File: src/rtl/lcd_reader_if.sv
// Host-side request/response and LCD bus pins of the LCD read engine.
interface lcd_reader_if;
  logic       req;
  logic       rs_sel;
  logic       poll;
  logic       ready;
  logic       done;
  logic [7:0] rdata;
  logic       busy_flag;
  logic [6:0] addr_counter;
  logic       timeout;
  logic       bus_own;
  logic [7:0] LCD_DATA_IN;
  logic       LCD_EN;
  logic       LCD_RS;
  logic       LCD_RW;

  // Reader side: takes requests and drives the LCD control pins.
  modport slave (
    input  req, rs_sel, poll, LCD_DATA_IN,
    output ready, done, rdata, busy_flag, addr_counter, timeout, bus_own,
           LCD_EN, LCD_RS, LCD_RW
  );

  // Requester / environment side.
  modport master (
    output req, rs_sel, poll, LCD_DATA_IN,
    input  ready, done, rdata, busy_flag, addr_counter, timeout, bus_own,
           LCD_EN, LCD_RS, LCD_RW
  );
endinterface

File: src/rtl/lcd_reader.sv
// HD44780-style LCD read engine: one timed read access (setup, EN pulse,
// hold, recovery), optionally repeated as a busy-flag poll until BF clears
// or the poll budget runs out.
module lcd_reader #(
  parameter int T_AS      = 8,
  parameter int T_PW      = 25,
  parameter int T_H       = 2,
  parameter int T_REC     = 15,
  parameter int MAX_POLLS = 255
) (
  input  logic      clock,
  input  logic      reset,
  lcd_reader_if.slave bus
);
  // A zero parameter still costs one cycle.
  localparam int AS_E  = (T_AS  < 1) ? 1 : T_AS;
  localparam int PW_E  = (T_PW  < 1) ? 1 : T_PW;
  localparam int H_E   = (T_H   < 1) ? 1 : T_H;
  localparam int REC_E = (T_REC < 1) ? 1 : T_REC;
  localparam int MP_E  = (MAX_POLLS < 1) ? 1 : MAX_POLLS;

  localparam int MAX_A = (AS_E > PW_E) ? AS_E : PW_E;
  localparam int MAX_B = (H_E > REC_E) ? H_E : REC_E;
  localparam int MAXT  = (MAX_A > MAX_B) ? MAX_A : MAX_B;
  localparam int CW    = (MAXT < 2) ? 1 : $clog2(MAXT);
  localparam int PCW   = (MP_E < 2) ? 1 : $clog2(MP_E);

  // Counter reload values: a state lasts (load + 1) cycles.
  localparam logic [CW-1:0]  AS_LD   = CW'(AS_E - 1);
  localparam logic [CW-1:0]  PW_LD   = CW'(PW_E - 1);
  localparam logic [CW-1:0]  H_LD    = CW'(H_E - 1);
  localparam logic [CW-1:0]  REC_LD  = CW'(REC_E - 1);
  localparam logic [PCW-1:0] PC_LAST = PCW'(MP_E - 1);

  typedef enum logic [2:0] {IDLE, SETUP, EN_HIGH, HOLD, RECOVER} state_t;

  state_t         state;
  logic [CW-1:0]  cnt;
  logic [PCW-1:0] poll_cnt;
  logic           poll_mode;
  logic           ready_q, done_q, timeout_q, bus_own_q;
  logic           lcd_en_q, lcd_rs_q, lcd_rw_q;
  logic [7:0]     rdata_q;
  logic           bf_q;
  logic [6:0]     ac_q;

  assign bus.ready        = ready_q;
  assign bus.done         = done_q;
  assign bus.rdata        = rdata_q;
  assign bus.busy_flag    = bf_q;
  assign bus.addr_counter = ac_q;
  assign bus.timeout      = timeout_q;
  assign bus.bus_own      = bus_own_q;
  assign bus.LCD_EN       = lcd_en_q;
  assign bus.LCD_RS       = lcd_rs_q;
  assign bus.LCD_RW       = lcd_rw_q;

  // Access sequencer with all outputs registered on the state transitions.
  always_ff @(posedge clock or negedge reset) begin
    if (!reset) begin
      state     <= IDLE;
      cnt       <= '0;
      poll_cnt  <= '0;
      poll_mode <= 1'b0;
      ready_q   <= 1'b1;
      done_q    <= 1'b0;
      timeout_q <= 1'b0;
      bus_own_q <= 1'b0;
      lcd_en_q  <= 1'b0;
      lcd_rs_q  <= 1'b0;
      lcd_rw_q  <= 1'b0;
      rdata_q   <= '0;
      bf_q      <= 1'b0;
      ac_q      <= '0;
    end else begin
      done_q <= 1'b0;
      case (state)
        IDLE: begin
          if (bus.req) begin
            lcd_rs_q  <= bus.rs_sel;
            poll_mode <= bus.poll & ~bus.rs_sel;
            poll_cnt  <= '0;
            timeout_q <= 1'b0;
            ready_q   <= 1'b0;
            lcd_rw_q  <= 1'b1;
            bus_own_q <= 1'b1;
            cnt       <= AS_LD;
            state     <= SETUP;
          end
        end
        SETUP: begin
          if (cnt == '0) begin
            lcd_en_q <= 1'b1;
            cnt      <= PW_LD;
            state    <= EN_HIGH;
          end else cnt <= cnt - 1'b1;
        end
        EN_HIGH: begin
          if (cnt == '0) begin
            // Sample the bus on the last EN-high cycle, while data is valid.
            lcd_en_q <= 1'b0;
            rdata_q  <= bus.LCD_DATA_IN;
            if (!lcd_rs_q) begin
              bf_q <= bus.LCD_DATA_IN[7];
              ac_q <= bus.LCD_DATA_IN[6:0];
            end
            cnt   <= H_LD;
            state <= HOLD;
          end else cnt <= cnt - 1'b1;
        end
        HOLD: begin
          if (cnt == '0) begin
            cnt   <= REC_LD;
            state <= RECOVER;
          end else cnt <= cnt - 1'b1;
        end
        RECOVER: begin
          if (cnt == '0) begin
            if (poll_mode && rdata_q[7] && (poll_cnt < PC_LAST)) begin
              poll_cnt <= poll_cnt + 1'b1;
              cnt      <= AS_LD;
              state    <= SETUP;
            end else begin
              done_q    <= 1'b1;
              timeout_q <= poll_mode & rdata_q[7];
              ready_q   <= 1'b1;
              lcd_rw_q  <= 1'b0;
              bus_own_q <= 1'b0;
              state     <= IDLE;
            end
          end else cnt <= cnt - 1'b1;
        end
        default: begin
          lcd_en_q  <= 1'b0;
          lcd_rw_q  <= 1'b0;
          bus_own_q <= 1'b0;
          ready_q   <= 1'b1;
          state     <= IDLE;
        end
      endcase
    end
  end
endmodule
File: src/flat_wrapper.sv
// flat-port wrapper written by rule: the top's interface ports become plain ports
module lcd_reader_flat 
#(
  parameter int T_AS      = 8,
  parameter int T_PW      = 25,
  parameter int T_H       = 2,
  parameter int T_REC     = 15,
  parameter int MAX_POLLS = 255
)
  (clock, reset, bus_req, bus_rs_sel, bus_poll, bus_LCD_DATA_IN, bus_ready, bus_done, bus_rdata, bus_busy_flag, bus_addr_counter, bus_timeout, bus_bus_own, bus_LCD_EN, bus_LCD_RS, bus_LCD_RW);
  lcd_reader_if bus_i ();
  input  logic clock;
  input  logic reset;
  input wire logic [$bits(bus_i.req)-1:0] bus_req;
  input wire logic [$bits(bus_i.rs_sel)-1:0] bus_rs_sel;
  input wire logic [$bits(bus_i.poll)-1:0] bus_poll;
  input wire logic [$bits(bus_i.LCD_DATA_IN)-1:0] bus_LCD_DATA_IN;
  output wire logic [$bits(bus_i.ready)-1:0] bus_ready;
  output wire logic [$bits(bus_i.done)-1:0] bus_done;
  output wire logic [$bits(bus_i.rdata)-1:0] bus_rdata;
  output wire logic [$bits(bus_i.busy_flag)-1:0] bus_busy_flag;
  output wire logic [$bits(bus_i.addr_counter)-1:0] bus_addr_counter;
  output wire logic [$bits(bus_i.timeout)-1:0] bus_timeout;
  output wire logic [$bits(bus_i.bus_own)-1:0] bus_bus_own;
  output wire logic [$bits(bus_i.LCD_EN)-1:0] bus_LCD_EN;
  output wire logic [$bits(bus_i.LCD_RS)-1:0] bus_LCD_RS;
  output wire logic [$bits(bus_i.LCD_RW)-1:0] bus_LCD_RW;
  assign bus_i.req = bus_req;
  assign bus_i.rs_sel = bus_rs_sel;
  assign bus_i.poll = bus_poll;
  assign bus_i.LCD_DATA_IN = bus_LCD_DATA_IN;
  assign bus_ready = bus_i.ready;
  assign bus_done = bus_i.done;
  assign bus_rdata = bus_i.rdata;
  assign bus_busy_flag = bus_i.busy_flag;
  assign bus_addr_counter = bus_i.addr_counter;
  assign bus_timeout = bus_i.timeout;
  assign bus_bus_own = bus_i.bus_own;
  assign bus_LCD_EN = bus_i.LCD_EN;
  assign bus_LCD_RS = bus_i.LCD_RS;
  assign bus_LCD_RW = bus_i.LCD_RW;
  lcd_reader #(.T_AS(T_AS), .T_PW(T_PW), .T_H(T_H), .T_REC(T_REC), .MAX_POLLS(MAX_POLLS)) u_core (.clock(clock), .reset(reset), .bus(bus_i));
endmodule
File: config.mk
export PLATFORM = ihp-sg13g2
export DESIGN_NAME = lcd_reader_flat
export DESIGN_NICKNAME = d
export VERILOG_FILES = /design/src/rtl/lcd_reader_if.sv /design/src/rtl/lcd_reader.sv /design/src/flat_wrapper.sv
export SDC_FILE = /design/constraint.sdc
export NUM_CORES = 1
export LEC_CHECK = 0
export BUFFER_PORTS_ARGS = -buffer_cell sg13g2_buf_2
export CORE_MARGIN = 24
export CORE_UTILIZATION = 47
export DETAILED_ROUTE_END_ITERATION = 10
export HOLD_SLACK_MARGIN = 0.06
export PLACE_DENSITY_LB_ADDON = 0.3
export SYNTH_ARGS = -nofsm -noshare
export SYNTH_HDL_FRONTEND = slang
export SYNTH_SLANG_ARGS = --single-unit
export TNS_END_PERCENT = 10
File: constraint.sdc
create_clock -name clock -period 2.1 [get_ports clock]
set_clock_uncertainty 0.1 [all_clocks]
set_input_delay 0.315 -clock clock [delete_from_list [all_inputs] [get_ports clock]]
set_output_delay 0.315 -clock clock [all_outputs]
set_load 0.05 [all_outputs]
==> results list <==
* Outcome: complete, no violations
- Slew Viols, Final: 0
- For the worst setup path, the data required time is 2.11 ns.
* TritonCTS Buffers: 9
- RePlAce Congestion: 0.5633
* 1st-pass router iterations: 4
* Yosys synthesis warning count: 1
* Worst Max-Slew Pin Slew: 0.3399 ns
- Metal3 track demand over resource: 8.716%
- Portion of netlist area occupied by mux cells: 9.808%
- The min-delay analysis places its worst path in the category in -> reg.
* First-pass GRT wire length: 9.619 mm
* Std cell rows: 22
- Skew-Pair Late Insertion Delay: 0.22 ns
- Reported net switching power: 0.0001705 W
* Fraction of layout instances using a drive strength above 1: 23.33%
- Power Dens Cells: 329.8 mW/mm^2
* Flop and latch count out of synthesis: 39
* Combinational group share of total power: 1.6%
- Data arrives at the worst endpoint at 1.53 ns.
* Die area: 0.01796 mm^2
* Chain of cells forming the critical path: nor4_2 -> nand4_1 -> and2_1 -> buf_1 -> a21o_1 -> a21o_1
- GRT busiest layer: Metal2
* Filler cell count: 399
- The cell area that synthesis handed to floorplanning was 0.003478 mm^2.
- Number of max-fanout violations in the final report: 0
- From synthesis to final layout, the design area changed by 13.61%.
- Number of antenna violations at the first check in global routing: 0
- Post-Syn Nets: 203
- Gate Count Post-Synth: 190
* Vias in the first global route: 1567
* XOR/XNOR share of the synthesized area: 1.252%
- Number of gates given a new drive strength after cts: 0
- Setup violations remaining at the end of the flow were counted as 0.
- Global routing used 10.97% of the available Metal2 tracks.
- In this run switching power makes up 13.08% of total power.
- The worst setup path is captured at a register.
* Simple-gate share of the synthesized area: 16.02%
- The clock net in this run drives a total of 39 sinks.
* Pre-CTS setup slack: 0.5899 ns
- Number of distinct library cell variants in the gate-level netlist after synthesis: 29
* CTS tree: built
* Routing usage on Metal4: 0%
* Type of origin of the critical path: register
* Vias: 1506
- In this run the tightest slew margin relative to its limit is 86.45%.
* Register area share after synthesis: 54.93%
- The slowest stage of the critical path belongs to the cell sg13g2_nor4_2.
- Clock Tree Buf Depth: 2
* DP Wirelength: 4.736 mm
* First-iteration detailed-routing DRC count: 103
* Root buffer cell: sg13g2_buf_4
* Clock slew seen by the registers of the worst setup and hold paths: 0.04 ns
- Global route total overflow: 0
- The number of endpoints with negative hold slack in the final report came to 0.
- Maximum fanout along the worst path: 8
- Final worst path period share: 72.11%
* GR Util All Layers: 4.868%
* Number of antenna diodes: 0
- The synthesized netlist devotes 13.45% of its cell area to compound gates.
- The design draws 0.001303 W.
- Setup CP Type: reg -> reg
- Final Net Count: 254
* Largest net degree at the start of global routing: 9
* Die width: 134.0 um
- Placed cell count: 230
- A synthesized cell averages 18.31 um^2.
- Using the TritonRoute via totals, the vias-per-cell ratio works out to 6.275.
- In this run the standard cell core region covers 0.007145 mm^2.
* Initial core utilization: 48.68%
- Setup total negative slack on the finished layout was measured at 0 ns.
- Worst hold slack: 0.1693 ns
- The worst-case IR drop observed on VDD is 1437 uV.
- Dominant synthesized flop cell: sg13g2_dfrbpq_1
* Number of buffers inserted for hold repair after clock tree synthesis: 0
* Largest stage delay on the critical path: 0.33 ns
* Max-capacitance violation count: 0
- H-tree depth reported by CTS: 3
- Relative contribution of the clock network to total power: 24.2%
* Average wire per cell in the routed design: 25.57 um
- The finished layout holds 240 standard cells, fillers aside.
* Shortest clock period the worst path allows after layout: 1.514 ns
- In this run the count of I/O pins placed on the die edge is 36.
- Max Clock Freq: 0.6603 GHz
- Summed over all instances, the cell type with the most area after synthesis is sg13g2_dfrbpq_1.
* Share of Yosys cell area claimed by the top area cell type: 54.93%
- Int Power: 0.001132 W
- Vertical die dimension: 134.0 um
- In this run the remaining antenna-violating nets after routing total 0.
- Sorting the synthesized cells by area gives the leading types as sg13g2_dfrbpq_1 55%, sg13g2_o21ai_1 6.3%, sg13g2_mux2_1 5.2%.
* Number of setup buffers added after CTS: 0
* Main combinational cell family by area after synthesis: simple AND/OR/NAND/NOR gates
* Final setup margin: 0.5856 ns
* Port Buf Inserts: 35
* DRC viols: 0
* Tap cell instance count: 0
- Registers are responsible for 74.2% of the overall power.
- The sequential cells in the finished layout cover a total of 0.001911 mm^2.
- The final layout contains routed wiring with a total length of 6.137 mm.
* Leak pwr: 219.0 nW
* Worst path most repeated cell: sg13g2_a21o_1
* Multi-input combinational cell area: 0.001410 mm^2
* Setup repair after global routing missed its margin: no
[sequential cells by signal, indices dropped and copies added, names as in the netlist]
name / count
u_core.bus.bus_own: 1
u_core.bus.ready: 1
u_core.poll_mode: 1
u_core.bus.LCD_EN: 1
u_core.bus.LCD_RS: 1
u_core.bus.done: 1
u_core.cnt: 5
u_core.bus.addr_counter: 7
u_core.poll_cnt: 8
u_core.bus.busy_flag: 1
u_core.bus.timeout: 1
u_core.bus.rdata: 8
u_core.state: 3
[cells in the mapped netlist, types with 2 or more instances]
library cell and instances:
sg13g2_a21o_1 5, sg13g2_a21oi_1 13, sg13g2_a22oi_1 5, sg13g2_and2_1 8, sg13g2_and3_1 3, sg13g2_and4_1 2
sg13g2_buf_1 8, sg13g2_dfrbpq_1 39, sg13g2_inv_1 14, sg13g2_mux2_1 10, sg13g2_mux2_2 8, sg13g2_nand2_1 11
sg13g2_nand2b_1 3, sg13g2_nand3_1 5, sg13g2_nand4_1 3, sg13g2_nor2_1 10, sg13g2_nor3_1 3, sg13g2_nor4_1 2
sg13g2_o21ai_1 24, sg13g2_or2_1 3, sg13g2_xnor2_1 3
[stage by stage]
step | util, % | cell area, um^2
6_report | 55.31 | 3952
5_1_grt | 55.31 | 3952
4_1_cts | 55.31 | 3952
3_5_place_dp | 53.40 | 3816
3_3_place_gp | 53.40 | 3816
2_1_floorplan | - | 3478
[critical path, delay by kind of cell (launching register included)]
family,cells,cell delay (ns)
and+or+nand+nor,3,0.73
AOI/OAI and AO/OA,2,0.24
DFF,1,0.20
buffers and inverters,1,0.12
[layer usage]
layer   part of all wire [%]  wire, um
Metal5                 0.065         4
Metal4                   1.4        84
Metal3                    52      3180
Metal2                    47      2868
[path summary, 6_finish.rpt]
path,from,to,slack [ns],depth (start not counted)
setup / recovery,u_core.cnt[0]$_DFFE_PN0P_,u_core.poll_cnt[4]$_DFFE_PN0P_,0.59,6
hold / removal,bus_poll,u_core.poll_mode$_DFFE_PN0P_,0.17,3
setup reg to reg,u_core.cnt[0]$_DFFE_PN0P_,u_core.poll_cnt[4]$_DFFE_PN0P_,0.59,6
hold reg to reg,u_core.poll_cnt[5]$_DFFE_PN0P_,u_core.poll_cnt[5]$_DFFE_PN0P_,0.20,2
max in group asynchronous,reset,u_core.bus.addr_counter[1]$_DFFE_PN0P_,1.16,3
min in group asynchronous,reset,u_core.poll_cnt[5]$_DFFE_PN0P_,0.20,1
[power by group through the flow]
stage / combinational [W] / clock (W) / sequential, W
3_5_place_dp: 0.0000213 / 0 / 0.000978
6_report: 0.0000209 / 0.000315 / 0.000967
5_1_grt: 0.0000234 / 0.000355 / 0.000965
4_1_cts: 0.0000216 / 0.000324 / 0.000967
2_1_floorplan: 0.000000520 / 0 / 0.000978
3_3_place_gp: 0.0000206 / 0 / 0.000978
[layout make-up]
cell class | count | area share [%]
inverters | 14 | 1.928
clock buffers | 9 | 3.306
repair buffers | 49 | 10.61
flip-flops and latches | 39 | 48.35
clock inverters | 1 | 0.1377
multi-input cells | 128 | 35.67
[placed cells by master (no fill, tap or decap), types with 2 or more instances in the layout]
cell	count
sg13g2_a22oi_1	5
sg13g2_a21oi_1	13
sg13g2_mux2_1	10
sg13g2_buf_1	14
sg13g2_nand2_1	11
sg13g2_and2_1	8
sg13g2_nand4_1	3
sg13g2_inv_1	15
sg13g2_mux2_2	8
sg13g2_dfrbpq_1	39
sg13g2_buf_4	9
sg13g2_or2_1	3
sg13g2_and4_1	2
sg13g2_nor3_1	3
sg13g2_nor4_1	2
sg13g2_nand2b_1	3
sg13g2_nor2_1	10
sg13g2_o21ai_1	24
sg13g2_a21o_1	5
sg13g2_and3_1	3
sg13g2_nand3_1	5
sg13g2_buf_2	35
sg13g2_xnor2_1	3
[cell families (layout without fill, tap and decap cells)]
kind of cell,after synthesis,in the layout
AND/OR/NAND/NOR,59,59
AO/OA/AOI/OAI,48,48
flip-flops,39,39
buffers and inverters,23,73
multiplexers,18,18
XOR/XNOR,3,3
(Power assumes the default switching activity.)
